The PDK used here is IHP SG13G2 with a modified .lib file: the timing, capacitance and power values were changed, while the .lef, .gds and wire RC files are unchanged. All results below are for the modified .lib, and differ from what the original PDK gives.

## config.mk

```make
export PLATFORM = ihp-sg13g2
export DESIGN_NAME = mem_access
export DESIGN_NICKNAME = d
export VERILOG_FILES = /design/src/rtl/mem_pkg.sv /design/src/rtl/mem_align.sv /design/src/rtl/mem_access.sv
export SDC_FILE = /design/constraint.sdc
export NUM_CORES = 1
export LEC_CHECK = 0
export ABC_AREA = 1
export ABC_CLOCK_PERIOD_IN_PS = 2300
export BUFFER_PORTS_ARGS = -buffer_cell sg13g2_buf_4
export CORE_MARGIN = 22
export CORE_UTILIZATION = 45
export CTS_BUF_LIST = sg13g2_buf_8
export DETAILED_ROUTE_END_ITERATION = 10
export LIB_FILES = /design/modified/sg13g2_stdcell_typ_1p20V_25C.lib
export PLACE_DENSITY = 0.77
export SLEW_MARGIN = 20
export SYNTH_ARGS = -nofsm -noshare
export SYNTH_HDL_FRONTEND = slang
export SYNTH_SLANG_ARGS = --single-unit
```

## constraint.sdc

```tcl
create_clock -name clk -period 2.3 [get_ports clk]
set_input_delay 0.345 -clock clk [delete_from_list [all_inputs] [get_ports clk]]
set_output_delay 0.345 -clock clk [all_outputs]
set_load 0.02 [all_outputs]
```

## src/rtl/mem_pkg.sv

```systemverilog
// Shared types and helpers for the MEM-stage load/store unit.
// Holds the memory-op encoding, the FSM states and the address-error bit positions.
package mem_pkg;

    localparam int MEMOP_W  = 4;
    localparam int EXC_ADEL = 4;
    localparam int EXC_ADES = 5;

    typedef enum logic [MEMOP_W-1:0] {
        MEM_NONE = 4'd0,
        MEM_LB   = 4'd1,
        MEM_LBU  = 4'd2,
        MEM_LH   = 4'd3,
        MEM_LHU  = 4'd4,
        MEM_LW   = 4'd5,
        MEM_SB   = 4'd6,
        MEM_SH   = 4'd7,
        MEM_SW   = 4'd8
    } mem_op_t;

    typedef enum logic [1:0] {
        ST_IDLE  = 2'd0,
        ST_BUSY  = 2'd1,
        ST_DONE  = 2'd2,
        ST_DRAIN = 2'd3
    } mem_state_t;

    function automatic logic op_is_load(input logic [MEMOP_W-1:0] op);
        case (op)
            MEM_LB, MEM_LBU, MEM_LH, MEM_LHU, MEM_LW: op_is_load = 1'b1;
            default:                                  op_is_load = 1'b0;
        endcase
    endfunction

    function automatic logic op_is_store(input logic [MEMOP_W-1:0] op);
        case (op)
            MEM_SB, MEM_SH, MEM_SW: op_is_store = 1'b1;
            default:                op_is_store = 1'b0;
        endcase
    endfunction

    // Halfword ops need addr[0]==0, word ops need addr[1:0]==0.
    function automatic logic op_misaligned(input logic [MEMOP_W-1:0] op, input logic [1:0] a);
        case (op)
            MEM_LH, MEM_LHU, MEM_SH: op_misaligned = a[0];
            MEM_LW, MEM_SW:          op_misaligned = (a != 2'b00);
            default:                 op_misaligned = 1'b0;
        endcase
    endfunction

endpackage

```

## src/rtl/mem_align.sv

```systemverilog
// Byte-lane steering for stores and little-endian extract/extension for loads.
// Purely combinational; the caller registers whatever it needs.
module mem_align
    import mem_pkg::*;
(
    input  logic [MEMOP_W-1:0] op,
    input  logic [1:0]         addr_lo,
    input  logic [31:0]        sdata,
    input  logic [31:0]        rdata,
    output logic [3:0]         be,
    output logic [31:0]        wdata,
    output logic [31:0]        ldata
);

    logic [7:0]  byte_s;
    logic [15:0] half_s;

    // Store byte enables and lane-replicated write data.
    always_comb begin
        be    = 4'b1111;
        wdata = sdata;
        case (op)
            MEM_SB: begin
                be    = 4'b0001 << addr_lo;
                wdata = {4{sdata[7:0]}};
            end
            MEM_SH: begin
                be    = addr_lo[1] ? 4'b1100 : 4'b0011;
                wdata = {2{sdata[15:0]}};
            end
            default: begin
                be    = 4'b1111;
                wdata = sdata;
            end
        endcase
    end

    // Byte/half lane selection from the returned word.
    always_comb begin
        case (addr_lo)
            2'd0:    byte_s = rdata[7:0];
            2'd1:    byte_s = rdata[15:8];
            2'd2:    byte_s = rdata[23:16];
            2'd3:    byte_s = rdata[31:24];
            default: byte_s = rdata[7:0];
        endcase
        if (addr_lo[1]) begin
            half_s = rdata[31:16];
        end else begin
            half_s = rdata[15:0];
        end
    end

    // Sign or zero extension of the selected lane.
    always_comb begin
        case (op)
            MEM_LB:  ldata = {{24{byte_s[7]}}, byte_s};
            MEM_LBU: ldata = {24'd0, byte_s};
            MEM_LH:  ldata = {{16{half_s[15]}}, half_s};
            MEM_LHU: ldata = {16'd0, half_s};
            default: ldata = rdata;
        endcase
    end

endmodule

```

## src/rtl/mem_access.sv

```systemverilog
// MEM-stage load/store unit: one req/ack bus access per memory op, stalling the pipeline
// until load data is captured; non-memory ops and faulting ops pass straight through.
module mem_access
    import mem_pkg::*;
#(
    parameter int ADDR_W = 32,
    parameter int DATA_W = 32
) (
    input  logic               clk,
    input  logic               rst,
    input  logic               flush,
    input  logic               advance,
    input  logic [MEMOP_W-1:0] ex_memop,
    input  logic [ADDR_W-1:0]  ex_addr,
    input  logic [31:0]        ex_sdata,
    input  logic [4:0]         ex_wd,
    input  logic               ex_wreg,
    input  logic [31:0]        ex_wdata,
    input  logic [31:0]        ex_except_type,
    output logic [4:0]         mem_wd,
    output logic               mem_wreg,
    output logic [31:0]        mem_wdata,
    output logic [31:0]        mem_except_type,
    output logic [31:0]        mem_mem_addr,
    output logic               stall_req,
    output logic               dbus_req,
    output logic               dbus_we,
    output logic [3:0]         dbus_be,
    output logic [ADDR_W-1:0]  dbus_addr,
    output logic [DATA_W-1:0]  dbus_wdata,
    input  logic [DATA_W-1:0]  dbus_rdata,
    input  logic               dbus_ack
);

    mem_state_t  state_r;
    mem_state_t  state_nxt_s;
    logic [31:0] result_r;

    logic        is_load_s;
    logic        is_store_s;
    logic        is_mem_s;
    logic        misalign_s;
    logic        access_ok_s;
    logic        issue_s;
    logic [31:0] exc_bits_s;
    logic [3:0]  be_s;
    logic [31:0] wdata_s;
    logic [31:0] ldata_s;

    assign is_load_s   = op_is_load(ex_memop);
    assign is_store_s  = op_is_store(ex_memop);
    assign is_mem_s    = is_load_s | is_store_s;
    assign misalign_s  = op_misaligned(ex_memop, ex_addr[1:0]);
    assign access_ok_s = is_mem_s & ~misalign_s & (ex_except_type == 32'd0);
    assign issue_s     = (state_r == ST_IDLE) & access_ok_s & ~flush;

    mem_align u_align (
        .op      (ex_memop),
        .addr_lo (ex_addr[1:0]),
        .sdata   (ex_sdata),
        .rdata   (dbus_rdata),
        .be      (be_s),
        .wdata   (wdata_s),
        .ldata   (ldata_s)
    );

    // State register.
    always_ff @(posedge clk or negedge rst) begin
        if (!rst) begin
            state_r <= ST_IDLE;
        end else begin
            state_r <= state_nxt_s;
        end
    end

    // Next-state logic; an ack coinciding with flush drops the data.
    always_comb begin
        state_nxt_s = state_r;
        case (state_r)
            ST_IDLE: begin
                if (access_ok_s && !flush) begin
                    state_nxt_s = ST_BUSY;
                end else begin
                    state_nxt_s = ST_IDLE;
                end
            end
            ST_BUSY: begin
                if (dbus_ack) begin
                    state_nxt_s = flush ? ST_IDLE : ST_DONE;
                end else if (flush) begin
                    state_nxt_s = ST_DRAIN;
                end else begin
                    state_nxt_s = ST_BUSY;
                end
            end
            ST_DONE: begin
                if (advance || flush) begin
                    state_nxt_s = ST_IDLE;
                end else begin
                    state_nxt_s = ST_DONE;
                end
            end
            ST_DRAIN: begin
                if (dbus_ack) begin
                    state_nxt_s = ST_IDLE;
                end else begin
                    state_nxt_s = ST_DRAIN;
                end
            end
            default: state_nxt_s = ST_IDLE;
        endcase
    end

    // Bus request registers: loaded on issue, held until the ack of that access.
    always_ff @(posedge clk or negedge rst) begin
        if (!rst) begin
            dbus_req   <= 1'b0;
            dbus_we    <= 1'b0;
            dbus_be    <= 4'd0;
            dbus_addr  <= '0;
            dbus_wdata <= '0;
        end else if (issue_s) begin
            dbus_req   <= 1'b1;
            dbus_we    <= is_store_s;
            dbus_be    <= be_s;
            dbus_addr  <= {ex_addr[ADDR_W-1:2], 2'b00};
            dbus_wdata <= wdata_s;
        end else if (((state_r == ST_BUSY) || (state_r == ST_DRAIN)) && dbus_ack) begin
            dbus_req   <= 1'b0;
        end
    end

    // Load result capture; only a non-flushed ack in BUSY is kept.
    always_ff @(posedge clk or negedge rst) begin
        if (!rst) begin
            result_r <= 32'd0;
        end else if ((state_r == ST_BUSY) && dbus_ack && !flush) begin
            result_r <= ldata_s;
        end
    end

    // Address-error bits merged into the exception word.
    always_comb begin
        exc_bits_s = 32'd0;
        if (misalign_s && is_load_s) begin
            exc_bits_s[EXC_ADEL] = 1'b1;
        end else if (misalign_s && is_store_s) begin
            exc_bits_s[EXC_ADES] = 1'b1;
        end else begin
            exc_bits_s = 32'd0;
        end
    end

    assign mem_wd          = ex_wd;
    assign mem_mem_addr    = 32'(ex_addr);
    assign mem_except_type = ex_except_type | exc_bits_s;

    // Pipeline-facing outputs.
    always_comb begin
        stall_req = 1'b0;
        mem_wreg  = ex_wreg & ~misalign_s;
        if (is_load_s && access_ok_s) begin
            mem_wdata = result_r;
        end else begin
            mem_wdata = ex_wdata;
        end
        case (state_r)
            ST_IDLE:  stall_req = access_ok_s & ~flush;
            ST_BUSY:  stall_req = 1'b1;
            ST_DONE:  stall_req = 1'b0;
            ST_DRAIN: stall_req = is_mem_s;
            default:  stall_req = 1'b0;
        endcase
    end

endmodule

```

## ihp-sg13g2_excerpts/config.mk

```make
# Excerpt of ihp-sg13g2/config.mk
# The design's config.mk overrides what is set with ?=.
export DONT_USE_CELLS += \
sg13g2_lgcp_1 \
sg13g2_sighold \
sg13g2_slgcp_1 \
sg13g2_dfrbp_2
export MIN_ROUTING_LAYER    ?= Metal2
export MAX_ROUTING_LAYER    ?= Metal5
```

## ihp-sg13g2_excerpts/tech.lef

```lef
# Excerpt of ihp-sg13g2/lef/sg13g2_tech.lef
LAYER Metal1
  TYPE ROUTING ;
  DIRECTION HORIZONTAL ;
  PITCH 0.42 ;
  WIDTH 0.16 ;
END Metal1
LAYER Metal2
  TYPE ROUTING ;
  DIRECTION VERTICAL ;
  PITCH 0.48 ;
  WIDTH 0.20 ;
END Metal2
LAYER Metal3
  TYPE ROUTING ;
  DIRECTION HORIZONTAL ;
  PITCH 0.42 ;
  WIDTH 0.20 ;
END Metal3
LAYER Metal4
  TYPE ROUTING ;
  DIRECTION VERTICAL ;
  PITCH 0.48 ;
  WIDTH 0.20 ;
END Metal4
LAYER Metal5
  TYPE ROUTING ;
  DIRECTION HORIZONTAL ;
  PITCH 0.42 ;
  WIDTH 0.20 ;
END Metal5
# Excerpt of ihp-sg13g2/lef/sg13g2_stdcell.lef
SITE CoreSite
  CLASS CORE ;
  SIZE 0.48 BY 3.78 ;
END CoreSite
```

## ihp-sg13g2_excerpts/setRC.tcl

```tcl
# Excerpt of ihp-sg13g2/setRC.tcl
# kohm/um and pF/um, for estimates until the routed wires are extracted.
set_layer_rc -layer Metal2 -resistance 2.53519E-03 -capacitance 1.69121E-04
set_layer_rc -layer Metal3 -resistance 1.54329E-03 -capacitance 1.82832E-04
set_layer_rc -layer Metal4 -resistance 6.31424E-04 -capacitance 1.66454E-04
set_layer_rc -layer Metal5 -resistance 6.84051E-04 -capacitance 8.57431E-05
set_wire_rc -signal -resistance 2.07259E-03 -capacitance 1.73072E-04
set_wire_rc -clock -resistance 2.48603E-03 -capacitance 1.44812E-04
```

## ihp-sg13g2_excerpts/modified/cells.lib

```liberty
/* Modified .lib (not the original IHP SG13G2 values) */
/* Excerpt of the modified library that the flow read. Cells: for some kinds of gate, the type with
   the most total area after synthesis of run 1. Some cells of the worst setup path after layout of
   run 1 are included. Delay tables are given for some arcs of that path, cut to the rows and
   columns near its slews and loads. The other tables are samples, cut to their first index points.
   Other cells, attributes and tables are omitted. */
/* /design/modified/sg13g2_stdcell_typ_1p20V_25C.lib (modified) */
library (sg13g2_stdcell_typ_1p20V_25C) {
  delay_model : table_lookup;
  capacitive_load_unit (1,pf);
  leakage_power_unit : "1pW";
  time_unit : "1ns";
  voltage_unit : "1V";
  nom_voltage : 1.2;
  power_lut_template (POWER_7x7ds1) {
    variable_1 : input_transition_time;
    variable_2 : total_output_net_capacitance;
  }
  lu_table_template (TIMING_DELAY_7x7ds1) {
    variable_1 : input_net_transition;
    variable_2 : total_output_net_capacitance;
  }
  power_lut_template (passive_POWER_7x1ds1) {
    variable_1 : input_transition_time;
  }
  cell (sg13g2_a21oi_1) {
    area : 9.072;
    cell_leakage_power : 83.5682;
    pin (Y) {
      direction : "output";
      function : "!((A1*A2)+B1)";
      timing () {
        related_pin : "A1";
        timing_sense : negative_unate;
        timing_type : combinational;
        cell_rise (TIMING_DELAY_7x7ds1) {
          index_1 ("0.0186, 0.0966");
          index_2 ("0.001, 0.0234, 0.039");
          values ( \
            "0.0713035, 0.271629, 0.408479", \
            "0.110425, 0.320966, 0.458461" \
          );
        }
      }
    }
    pin (A1) {
      direction : "input";
      capacitance : 0.00406879;
    }
    pin (A2) {
      direction : "input";
      capacitance : 0.00411681;
    }
    pin (B1) {
      direction : "input";
      capacitance : 0.00388569;
    }
  }
  cell (sg13g2_buf_1) {
    area : 7.2576;
    cell_leakage_power : 95.9758;
    pin (X) {
      direction : "output";
      function : "A";
    }
    pin (A) {
      direction : "input";
      capacitance : 0.00332718;
    }
  }
  cell (sg13g2_buf_16) {
    area : 45.36;
    pin (X) {
      direction : "output";
      function : "A";
      timing () {
        related_pin : "A";
        timing_sense : positive_unate;
        timing_type : combinational;
        cell_fall (TIMING_DELAY_7x7ds1) {
          index_1 ("0.0186, 0.0966, 0.174, 0.3294");
          index_2 ("0.001, 0.3744");
          values ( \
            "0.0972093, 0.199522", \
            "0.154242, 0.258548", \
            "0.192109, 0.299559", \
            "0.24688, 0.361786" \
          );
        }
      }
    }
    pin (A) {
      direction : "input";
      capacitance : 0.0250634;
    }
  }
  cell (sg13g2_dfrbpq_1) {
    area : 48.9888;
    cell_leakage_power : 444.149;
    pin (Q) {
      direction : "output";
      function : "IQ";
      timing () {
        related_pin : "CLK";
        timing_sense : non_unate;
        timing_type : rising_edge;
        cell_rise (TIMING_DELAY_7x7ds1) {
          index_1 ("0.0186, 0.0966");
          index_2 ("0.001, 0.0234, 0.039");
          values ( \
            "0.126613, 0.17946, 0.214546", \
            "0.157045, 0.210359, 0.245539" \
          );
        }
      }
    }
    pin (CLK) {
      direction : "input";
      capacitance : 0.00351749;
      internal_power () {
        rise_power (passive_POWER_7x1ds1) {
          index_1 ("0.0186, 0.0966");
          values ( \
            "0.0121515, 0.0117266" \
          );
        }
      }
    }
    pin (D) {
      direction : "input";
      capacitance : 0.00180292;
    }
    pin (RESET_B) {
      direction : "input";
      capacitance : 0.00646006;
    }
    ff (IQ,IQN) {
      clear : "RESET_B'";
      clocked_on : "CLK";
      next_state : "D";
    }
  }
  cell (sg13g2_inv_1) {
    area : 5.4432;
    cell_leakage_power : 25.8313;
    pin (Y) {
      direction : "output";
      function : "!(A)";
      timing () {
        related_pin : "A";
        timing_sense : negative_unate;
        timing_type : combinational;
        cell_rise (TIMING_DELAY_7x7ds1) {
          index_1 ("0.0186, 0.0966");
          index_2 ("0.001, 0.0234");
          values ( \
            "0.0207703, 0.0857459", \
            "0.0402317, 0.128653" \
          );
        }
      }
    }
    pin (A) {
      direction : "input";
      capacitance : 0.00335492;
    }
  }
  cell (sg13g2_mux2_1) {
    area : 18.144;
    cell_leakage_power : 140.413;
    pin (X) {
      direction : "output";
      function : "(!S*A0)+(S*A1)";
      timing () {
        related_pin : "A0";
        timing_sense : positive_unate;
        timing_type : combinational;
        cell_rise (TIMING_DELAY_7x7ds1) {
          index_1 ("0.0186, 0.0966, 0.174");
          index_2 ("0.001, 0.0234");
          values ( \
            "0.0847611, 0.160528", \
            "0.122863, 0.198986", \
            "0.14879, 0.225872" \
          );
        }
      }
    }
    pin (A0) {
      direction : "input";
      capacitance : 0.00297519;
    }
    pin (A1) {
      direction : "input";
      capacitance : 0.00308653;
    }
    pin (S) {
      direction : "input";
      capacitance : 0.00540383;
    }
  }
  cell (sg13g2_nand2_1) {
    area : 7.2576;
    cell_leakage_power : 53.6221;
    pin (Y) {
      direction : "output";
      function : "!(A*B)";
      internal_power () {
        related_pin : "B";
        rise_power (POWER_7x7ds1) {
          index_1 ("0.0186, 0.0966");
          index_2 ("0.001, 0.0234");
          values ( \
            "0.00170715, 0.00183627", \
            "0.00157364, 0.00171714" \
          );
        }
      }
    }
    pin (A) {
      direction : "input";
      capacitance : 0.0043289;
    }
    pin (B) {
      direction : "input";
      capacitance : 0.00446718;
    }
  }
  cell (sg13g2_nand2_2) {
    area : 10.8864;
    pin (Y) {
      direction : "output";
      function : "!(A*B)";
      timing () {
        related_pin : "A";
        timing_sense : negative_unate;
        timing_type : combinational;
        cell_rise (TIMING_DELAY_7x7ds1) {
          index_1 ("0.0186, 0.0966");
          index_2 ("0.001, 0.0468");
          values ( \
            "0.0165603, 0.0702214", \
            "0.0315672, 0.104775" \
          );
        }
        cell_fall (TIMING_DELAY_7x7ds1) {
          index_1 ("0.0186, 0.0966, 0.174");
          index_2 ("0.001, 0.0468, 0.078");
          values ( \
            "0.0224848, 0.104074, 0.157938", \
            "0.039418, 0.137607, 0.192125", \
            "0.0489721, 0.166733, 0.224595" \
          );
        }
      }
    }
    pin (A) {
      direction : "input";
      capacitance : 0.00838743;
    }
    pin (B) {
      direction : "input";
      capacitance : 0.0085697;
    }
  }
  cell (sg13g2_nor2_1) {
    area : 7.2576;
    cell_leakage_power : 50.5833;
    pin (Y) {
      direction : "output";
      function : "!(A+B)";
      internal_power () {
        related_pin : "B";
        rise_power (POWER_7x7ds1) {
          index_1 ("0.0186, 0.0966, 0.174");
          index_2 ("0.001, 0.0234");
          values ( \
            "0.00225438, 0.00267604", \
            "0.00217019, 0.00242041", \
            "0.00232571, 0.00239808" \
          );
        }
      }
    }
    pin (A) {
      direction : "input";
      capacitance : 0.00310149;
    }
    pin (B) {
      direction : "input";
      capacitance : 0.00297744;
    }
  }
  cell (sg13g2_nor2_2) {
    area : 10.8864;
    pin (Y) {
      direction : "output";
      function : "!(A+B)";
      timing () {
        related_pin : "B";
        timing_sense : negative_unate;
        timing_type : combinational;
        cell_rise (TIMING_DELAY_7x7ds1) {
          index_1 ("0.0186, 0.0966");
          index_2 ("0.0648, 0.108, 0.18");
          values ( \
            "0.210971, 0.330801, 0.530379", \
            "0.245026, 0.365196, 0.56513" \
          );
        }
      }
    }
    pin (A) {
      direction : "input";
      capacitance : 0.00591939;
    }
    pin (B) {
      direction : "input";
      capacitance : 0.00571641;
    }
  }
  cell (sg13g2_o21ai_1) {
    area : 9.072;
    cell_leakage_power : 115.242;
    pin (Y) {
      direction : "output";
      function : "!((A1+A2)*B1)";
      timing () {
        related_pin : "A1";
        timing_sense : negative_unate;
        timing_type : combinational;
        cell_rise (TIMING_DELAY_7x7ds1) {
          index_1 ("0.0186, 0.0966, 0.174");
          index_2 ("0.001, 0.0234, 0.039");
          values ( \
            "0.0962518, 0.322023, 0.476617", \
            "0.137302, 0.368686, 0.523688", \
            "0.163993, 0.408622, 0.564191" \
          );
        }
      }
    }
    pin (A1) {
      direction : "input";
      capacitance : 0.00367499;
    }
    pin (A2) {
      direction : "input";
      capacitance : 0.00364125;
    }
    pin (B1) {
      direction : "input";
      capacitance : 0.0034985;
    }
  }
  cell (sg13g2_tielo) {
    area : 7.2576;
    cell_leakage_power : 41.0721;
    pin (L_LO) {
      direction : "output";
      function : "0";
    }
  }
}
```

The following results are with the modified .lib, not the original.
# --- Use of the excerpt's cells after synthesis of run 1 ---
synth_cell_usage:
  columns: ["cell_type", "n", "area_um2"]
  rows:
  - ["dfrbpq_1", 102, 4996.9]
  - ["nand2_1", 298, 2162.8]
  - ["nor2_1", 114, 827.4]
  - ["buf_1", 92, 667.7]
  - ["o21ai_1", 27, 244.9]
  - ["inv_1", 33, 179.6]
  - ["mux2_1", 7, 127.0]
  - ["a21oi_1", 12, 108.9]
  - ["nand2_2", 4, 43.5]
  - ["nor2_2", 3, 32.7]
  - ["tielo", 1, 7.3]
  - ["types not in the excerpt (11)", 218, 2041.2]
  - ["all cells", 911, 11439.8]

# --- Slew, load and delay along the final worst setup path of run 1 ---
# Extracted parasitics: loads include the wires, and delays are computed at the effective capacitance, not at the whole load.
layout_path_start:
  path_type: "input -> output"
  port_arrival_ns: 0.3450
layout_arcs:
  columns: ["cell_type", "pins", "edges", "input_wire_delay_ns", "input_slew_ns", "load_cap_pF", "cell_delay_ns", "t_out_ns"]
  rows:
  - ["buf_4", "A to X", "rise to rise", 0.0002, 0.0004, 0.0159, 0.1128, 0.4580]
  - ["nor2_2", "B to Y", "rise to fall", 0.0001, 0.0489, 0.0325, 0.0710, 0.5292]
  - ["nand2_2", "B to Y", "fall to rise", 0.0002, 0.0580, 0.0182, 0.0526, 0.5820]
  - ["buf_1", "A to X", "rise to rise", 0.0000, 0.0441, 0.0074, 0.1225, 0.7045]
  - ["nand3_1", "A to Y", "rise to fall", 0.0001, 0.0613, 0.0068, 0.0767, 0.7813]
  - ["nand2_1", "A to Y", "fall to rise", 0.0001, 0.0671, 0.0099, 0.0538, 0.8352]
  - ["nand2_2", "A to Y", "rise to fall", 0.0001, 0.0490, 0.0143, 0.0546, 0.8898]
  - ["nor2_2", "B to Y", "fall to rise", 0.0001, 0.0461, 0.0719, 0.2411, 1.1310]
  - ["nand2_2", "B to Y", "rise to fall", 0.0029, 0.2939, 0.0407, 0.1782, 1.3120]
  - ["buf_16", "A to X", "fall to fall", 0.0004, 0.1447, 0.0922, 0.2028, 1.5152]
  - ["buf_16", "A to X", "fall to fall", 0.0035, 0.0561, 0.0820, 0.1467, 1.6654]
  - ["nand2_2", "A to Y", "fall to rise", 0.0007, 0.0480, 0.0129, 0.0380, 1.7041]
  - ["nand2_2", "A to Y", "rise to fall", 0.0002, 0.0327, 0.0154, 0.0520, 1.7563]
  - ["buf_8", "A to X", "fall to fall", 0.0002, 0.0493, 0.0242, 0.1322, 1.8887]
layout_capture:
  t_arrival_ns: 1.8890
  t_required_ns: 1.9550
  slack_ns: 0.0660

The following results are with the modified .lib, not the original.
==> impl_table.tex, run 1 <==
\begin{tabular}{lr}
\hline
Metric & Value \\
\hline
\multicolumn{2}{l}{\textbf{Final layout}} \\
\quad Final core utilization & 68.5\% \\
\quad Fraction of final layout cells sized beyond drive strength 1 & 33.4\% \\
\quad Net total in the final layout & 1,451 \\
\quad Layout overhead on the synthesized area & 51.6\% \\
\quad Area of the multi-input gates & 5330 um\^{}2 \\
\quad Antenna diode count & 0 \\
\quad Area taken by flip-flops and latches & 5000 um\^{}2 \\
\quad Filler Cells Inserted & 1,286 \\
\multicolumn{2}{l}{\textbf{Yosys}} \\
\quad Post-Syn Area & 11,400 um\^{}2 \\
\quad Mean instance size in the synthesized netlist & 12.6 um\^{}2 \\
\quad Count of different cell masters after synthesis & 22 \\
\quad Cell count after synthesis & 911 \\
\quad Post-synthesis sequential area ratio & 43.7\% \\
\quad Total number of yosys warnings & 1 \\
\quad Number of register bits inferred by synthesis & 102 \\
\multicolumn{2}{l}{\textbf{GRT}} \\
\quad Initial antenna violation count & 0 \\
\quad Global-route wire length before repair & 50.5 mm \\
\quad Tot GR Track Use & 10.8\% \\
\quad Maximum number of pins on one net before global-route repair & 17 \\
\quad Sum of overflow across all layers after global routing & 0 \\
\quad Number of global-route vias before repair & 6,895 \\
\multicolumn{2}{l}{\textbf{Floorplan}} \\
\quad Std-Cell Core Area & 25,300 um\^{}2 \\
\quad Initial cell density of the core & 45.2\% \\
\quad IO Pins & 348 \\
\quad Standard-cell rows & 42 \\
\quad Number of tap cells inserted & 0 \\
\quad Die footprint & 41,400 um\^{}2 \\
\quad Die height & 203 um \\
\quad Die X & 203 um \\
\multicolumn{2}{l}{\textbf{Route}} \\
\quad Routed Wire Length & 34.4 mm \\
\quad Drc violations & 0 \\
\quad DR iter-0 viols & 343 \\
\quad First-pass DRT Iterations & 4 \\
\quad Amount of wire on Metal3 after detailed routing & 15.3 mm \\
\quad Count of nets left with antenna violations after detail routing & 0 \\
\quad Max layer used & Metal4 \\
\quad Total Metal4 wirelength after detailed routing & 432 um \\
\quad Average via count per standard cell & 5.31 \\
\quad Average detailed-routed wire length per instance & 26.8 um \\
\quad Routed length on Metal2 & 18.6 mm \\
\quad Via count & 6,819 \\
\multicolumn{2}{l}{\textbf{Setup path}} \\
\quad Startpoint type of the worst setup path & primary input \\
\quad Kind of critical path & in2out \\
\quad Kind of end point of the critical path & primary output \\
\quad CP peak stage delay & 0.24 ns \\
\quad Worst EP required & 1.96 ns \\
\quad Slowest cell on crit path & sg13g2\_nor2\_2 \\
\quad Critical path cell sequence & buf\_4 > nor2\_2 > nand2\_2 > buf\_1 > nand3\_1 > nand2\_1 > nand2\_2 > nor2\_2 > nand2\_2 > buf\_16 > buf\_16 > nand2\_2 > nand2\_2 > buf\_8 \\
\quad Arrival @ worst endpoint & 1.89 ns \\
\quad Most frequent cell on the critical path & sg13g2\_nand2\_2 \\
\quad Critical path buffers and inverters & 5 \\
\quad Maximum fanout count along the critical path & 8 \\
\quad Cell family with most CP delay & simple AND/OR/NAND/NOR gates \\
\multicolumn{2}{l}{\textbf{Placed design}} \\
\quad Buffers added on ports & 335 \\
\quad Final HPWL DP & 29.6 mm \\
\quad Placer Congestion & 0.622 \\
\multicolumn{2}{l}{\textbf{CTS}} \\
\quad Total number of clock tree sinks & 102 \\
\quad Num CTS Buffers & 17 \\
\quad Clock tree from TritonCTS & done \\
\quad Maximum root-to-sink buffer count & 2 \\
\quad Register clock-pin slew on the reported worst setup and hold paths & 0.06 ns \\
\quad Clock latency on the worst-skew pair & 0.45 ns \\
\quad CTS root buffer & sg13g2\_buf\_8 \\
\quad H-tree lvl count & 4 \\
\multicolumn{2}{l}{\textbf{STA}} \\
\quad Setup violation total in the final timing report & 0 \\
\quad Total Neg Setup Slack & 0 ns \\
\quad Normalized max-slew margin & 80.6\% \\
\quad Min Clock Period, post-route & 2.23 ns \\
\quad Setup Skew & 0.00522 ns \\
\quad Max-fanout violation count & 1 \\
\quad Fin crit share & 97.1\% \\
\quad Slew of the pin with the lowest slew margin & 0.485 ns \\
\quad Slew Limit Fails & 0 \\
\quad Final number of hold-violating endpoints & 0 \\
\quad Maximum clock frequency & 448 MHz \\
\multicolumn{2}{l}{\textbf{Status}} \\
\quad Result of the run & finished, violations left \\
\quad Violated checks & max-fanout violations \\
\multicolumn{2}{l}{\textbf{Pwr}} \\
\quad Power density cells & 269 nW/um\^{}2 \\
\quad Leakage Power & 485 nW \\
\quad IR Drop Worst-Case VDD & 25,800 uV \\
\multicolumn{2}{l}{\textbf{Run}} \\
\quad Total of max-cap violations & 0 \\
\multicolumn{2}{l}{\textbf{Min path}} \\
\quad Type of the tightest min-delay check & in2reg \\
\hline
\end{tabular}
==> placed cells by master (no fill, tap or decap), types with 7 or more instances in the layout <==
cell type and count:
sg13g2_mux2_1 7, sg13g2_nand3_1 147, sg13g2_a21oi_1 12, sg13g2_dfrbpq_1 102
sg13g2_o21ai_1 27, sg13g2_nand2_2 27, sg13g2_inv_1 40, sg13g2_nand2_1 275
sg13g2_nor2_2 8, sg13g2_nor2b_1 11, sg13g2_buf_4 327, sg13g2_buf_8 43
sg13g2_nor3_1 19, sg13g2_buf_1 98, sg13g2_nor2_1 109, sg13g2_buf_2 15
==> sequential cells by signal (all words and copies together), names as in the netlist <==
register	count
dbus_we	1
dbus_wdata	32
result_r	32
state_r	2
dbus_req	1
dbus_addr	30
dbus_be	4
==> cell usage after synthesis (all sizes together) <==
master / number / area share, %
nand2: 302 / 19
nand3: 147 / 12
buf: 124 / 8.9
nor2: 117 / 7.5
dfrbpq: 102 / 44
inv: 35 / 1.7
o21ai: 27 / 2.1
nor3: 19 / 1.5
a21oi: 12 / 0.95
nor2b: 12 / 0.95
mux2: 7 / 1.1
nand2b: 4 / 0.32
nand4: 1 / 0.095
nor4: 1 / 0.095
tielo: 1 / 0.063
==> area by class of cell <==
class | instances | share of cell area, %
Timing Repair Buffer | 469 | 36.6
Multi-Input combinational cell | 649 | 30.7
Sequential cell | 102 | 28.8
Clock buffer | 17 | 2.31
Inverter | 35 | 1.19
Clock inverter | 10 | 0.314
Tie cell | 2 | 0.0837
==> through the flow <==
stage	hold WS [ns]	power, mW	std cells	setup WS [ns]	instance area [um^2]
after global routing	0.0499	4.78	1284	-0.0492	17300
final	0.0881	4.66	1284	0.0660	17300
after CTS	0.0626	4.65	1273	0.0354	16900
after detailed placement	0.237	3.35	1246	-0.0703	16400
after floorplan	0.243	2.90	912	0.442	11400
after global placement	0.236	3.35	1243	0.133	16400
==> cells by family after synthesis <==
group	after synthesis	share of synthesized area (%)
and+or+nand+nor	603	41.4
AOI/OAI and AO/OA	39	3.09
buffers and inverters	159	10.6
DFF	102	43.7
muxes	7	1.11
other	1	0.0634
==> power breakdown <==
part / internal, mW / switching, mW
Clock: 0.798 / 0.530
Combinational: 0.414 / 0.306
Sequential: 2.61 / 0.00000000258
Total: 3.82 / 0.835
==> layer usage <==
metal	global-route usage (%)	vias to the layer above
Metal5	0	-
Metal3	17.6	86
Metal1	-	3657
Metal2	26.7	3076
Metal4	0	0
==> final timing paths <==
check | startpoint | endpoint | slack (ns) | cells past startpoint
worst max-delay path | ex_memop[3] | mem_wdata[24] | 0.07 | 14
worst min-delay path | ex_sdata[7] | dbus_wdata[7]$_DFFE_PN0P_ | 0.09 | 3
worst max register to register | state_r[0]$_DFF_PN0_ | dbus_wdata[9]$_DFFE_PN0P_ | 0.58 | 7
worst min register to register | dbus_wdata[19]$_DFFE_PN0P_ | dbus_wdata[19]$_DFFE_PN0P_ | 0.25 | 2
max in group asynchronous | rst | dbus_addr[16]$_DFFE_PN0P_ | 1.32 | 3
min in group asynchronous | rst | result_r[2]$_DFFE_PN0P_ | 0.17 | 1
==> worst reg2reg max path, stage delays in order (launching register included) <==
cell	delay, ns
sg13g2_dfrbpq_1	0.20
sg13g2_nor3_1	0.22
sg13g2_buf_2	0.32
sg13g2_buf_2	0.20
sg13g2_buf_1	0.30
sg13g2_buf_8	0.25
sg13g2_nand3_1	0.10
sg13g2_nand2_1	0.05
==> what timing repair did <==
| action | CTS | global route |
|---|---|---|
| setup buffers | 0 | 11 |
| endpoints found under the setup margin | 0 | 27 |
| hold buffers | 0 | 0 |
| resized for setup | 0 | 56 |
(Power assumes the default switching activity.)
==> run 2, diff against run 1 <==
- REMOVE_ABC_BUFFERS: unset -> 1
The following results are with the modified .lib, not the original.
==> run 2 against run 1 <==
The run still ends with max-fanout violations unresolved. Cell area down 2.0%. Total power shrank 0.60%. Worst setup slack better by 0.047 ns. Highest routed layer unchanged. Sequential power hardly changed. Routed wire length grew 1.5%. Largest power group unchanged. Count of clock-buffer cells in the layout is the same.
==> impl_table.tex, run 2 (synthesis results as in run 1) <==
\begin{tabular}{lr}
\hline
Metric & Value \\
\hline
\multicolumn{2}{l}{\textbf{Final layout}} \\
\quad Largest registers ranked by flip-flop count & dbus\_wdata x32, result\_r x32, dbus\_addr x30 \\
\quad Antenna diode count & 0 \\
\quad Layout overhead on the synthesized area & 48.6\% \\
\quad Leading cell type in the layout, fill and taps excluded & sg13g2\_buf\_4 \\
\quad Filler Cells Inserted & 1,320 \\
\quad Top library cells by usage in the layout, fill and taps aside & sg13g2\_buf\_4 (342), sg13g2\_nand2\_1 (297), sg13g2\_nand3\_1 (147), sg13g2\_nor2\_1 (113), sg13g2\_dfrbpq\_1 (102) \\
\quad Net total in the final layout & 1,441 \\
\quad Fraction of final layout cells sized beyond drive strength 1 & 30.9\% \\
\multicolumn{2}{l}{\textbf{CTS}} \\
\quad Hold buffer count at cts & 0 \\
\quad Total number of clock tree sinks & 102 \\
\quad Register clock-pin slew on the reported worst setup and hold paths & 0.06 ns \\
\quad Clock tree from TritonCTS & done \\
\quad CTS root buffer & sg13g2\_buf\_8 \\
\quad Maximum root-to-sink buffer count & 2 \\
\quad H-tree lvl count & 4 \\
\quad Num CTS Buffers & 17 \\
\quad Clock latency on the worst-skew pair & 0.44 ns \\
\multicolumn{2}{l}{\textbf{STA}} \\
\quad Worst path setup slack after routing & 0.113 ns \\
\quad Setup violation total in the final timing report & 0 \\
\quad Normalized max-slew margin & 76.9\% \\
\quad Min Clock Period, post-route & 2.19 ns \\
\quad Setup repair after global routing missed its margin & yes \\
\quad Total Neg Setup Slack & 0 ns \\
\quad Fin crit share & 95.1\% \\
\quad Max-fanout violation count & 1 \\
\quad Setup Skew & 0.00444 ns \\
\quad Slew of the pin with the lowest slew margin & 0.578 ns \\
\quad Slew Limit Fails & 0 \\
\quad Final number of hold-violating endpoints & 0 \\
\quad Maximum clock frequency & 457 MHz \\
\quad Tightest hold margin & 0.0942 ns \\
\multicolumn{2}{l}{\textbf{Placed design}} \\
\quad Buffers added on ports & 335 \\
\quad Final HPWL DP & 30.0 mm \\
\quad Post-place setup slack & -0.00512 ns \\
\quad Placer Congestion & 0.640 \\
\multicolumn{2}{l}{\textbf{Route}} \\
\quad First-pass DRT Iterations & 4 \\
\quad Routed Wire Length & 34.9 mm \\
\quad Drc violations & 0 \\
\quad Via count & 6,793 \\
\quad Count of nets left with antenna violations after detail routing & 0 \\
\quad Average detailed-routed wire length per instance & 27.4 um \\
\quad DR iter-0 viols & 310 \\
\quad Average via count per standard cell & 5.33 \\
\multicolumn{2}{l}{\textbf{Setup path}} \\
\quad Maximum fanout count along the critical path & 8 \\
\quad Arrival @ worst endpoint & 1.84 ns \\
\quad Startpoint type of the worst setup path & primary input \\
\quad Worst EP required & 1.96 ns \\
\quad Kind of critical path & in2out \\
\quad Kind of end point of the critical path & primary output \\
\multicolumn{2}{l}{\textbf{Min path}} \\
\quad Type of the tightest min-delay check & in2reg \\
\multicolumn{2}{l}{\textbf{Status}} \\
\quad Violated checks & max-fanout violations \\
\quad Result of the run & finished, violations left \\
\multicolumn{2}{l}{\textbf{GRT}} \\
\quad Tot GR Track Use & 11.1\% \\
\quad Global-route wire length before repair & 51.5 mm \\
\quad Sum of overflow across all layers after global routing & 0 \\
\quad Initial antenna violation count & 0 \\
\quad Maximum number of pins on one net before global-route repair & 17 \\
\quad Number of global-route vias before repair & 6,979 \\
\multicolumn{2}{l}{\textbf{Floorplan}} \\
\quad Std-Cell Core Area & 25,300 um\^{}2 \\
\quad Die height & 203 um \\
\quad Number of tap cells inserted & 0 \\
\quad Die X & 203 um \\
\quad IO Pins & 348 \\
\quad Initial cell density of the core & 45.2\% \\
\quad Die footprint & 41,400 um\^{}2 \\
\quad Standard-cell rows & 42 \\
\multicolumn{2}{l}{\textbf{Run}} \\
\quad Total of max-cap violations & 0 \\
\multicolumn{2}{l}{\textbf{Pwr}} \\
\quad IR Drop Worst-Case VDD & 6470 uV \\
\quad Power density cells & 273 nW/um\^{}2 \\
\quad Leakage Power & 493 nW \\
\hline
\end{tabular}
==> run 2: per-stage QoR <==
| step | area [um^2] | cells | total power, mW | util, % |
|---|---|---|---|---|
| 4_1_cts | 16800 | 1269 | 4.65 | 66.5 |
| 3_5_place_dp | 16400 | 1242 | 3.34 | 64.7 |
| 2_1_floorplan | 10400 | 788 | 2.81 | - |
| 5_1_grt | 17000 | 1274 | 4.75 | 67.2 |
| 6_report | 17000 | 1274 | 4.63 | 67.2 |
| 3_3_place_gp | 16400 | 1242 | 3.34 | 64.7 |
==> run 2: where the power goes <==
group | internal [mW] | switching [mW]
clock network | 0.798 | 0.538
logic | 0.388 | 0.296
registers | 2.61 | 0.00000000264
total | 3.80 | 0.834
==> run 2: metal layers <==
| metal | part of all wire [%] | up-vias | track usage [%] | wire [um] |
|---|---|---|---|---|
| Metal3 | 48 | 94 | 19.3 | 16900 |
| Metal4 | 1.5 | 0 | 0 | 525 |
| Metal1 | - | 3646 | - | - |
| Metal5 | 0 | - | 0 | 0 |
| Metal2 | 50 | 3053 | 25.6 | 17500 |
==> run 2: area by class of cell <==
cell class / count / area (um^2) / share of cell area [%]
tie: 2 / 14.5 / 0.0854
timing repair buffer: 459 / 6100 / 35.9
clock buffer: 17 / 401 / 2.36
sequential: 102 / 5000 / 29.4
inverter: 35 / 198 / 1.16
clock inverter: 10 / 54.4 / 0.320
multi-input combinational: 649 / 5230 / 30.8
==> run 2: critical path, cell delays in order <==
cell and delay, ns:
sg13g2_buf_4 0.11, sg13g2_inv_1 0.06, sg13g2_nor2_2 0.13, sg13g2_nand2_2 0.06, sg13g2_inv_1 0.06, sg13g2_nor2_1 0.06, sg13g2_nand2_1 0.05, sg13g2_nand2_1 0.05
sg13g2_nor2_2 0.16, sg13g2_buf_8 0.20, sg13g2_buf_8 0.15, sg13g2_buf_16 0.14, sg13g2_nand3_1 0.07, sg13g2_nand2_1 0.05, sg13g2_buf_4 0.15
==> run 2: worst paths after layout <==
kind	startpoint	to	slack [ns]	depth (start not counted)
worst max-delay path	ex_memop[2]	mem_wdata[26]	0.11	15
worst min-delay path	ex_addr[18]	dbus_addr[18]$_DFFE_PN0P_	0.09	3
worst max register to register	state_r[0]$_DFF_PN0_	result_r[28]$_DFFE_PN0P_	0.65	8
worst min register to register	dbus_addr[31]$_DFFE_PN0P_	dbus_addr[31]$_DFFE_PN0P_	0.25	2
max in group asynchronous	rst	dbus_wdata[5]$_DFFE_PN0P_	1.23	3
min in group asynchronous	rst	dbus_wdata[12]$_DFFE_PN0P_	0.15	1
==> run 2: what timing repair did <==
item | 4_1_cts | 5_1_grt
setup buffers | 0 | 5
gates resized for setup | 0 | 13
endpoints found under the setup margin | 0 | 32
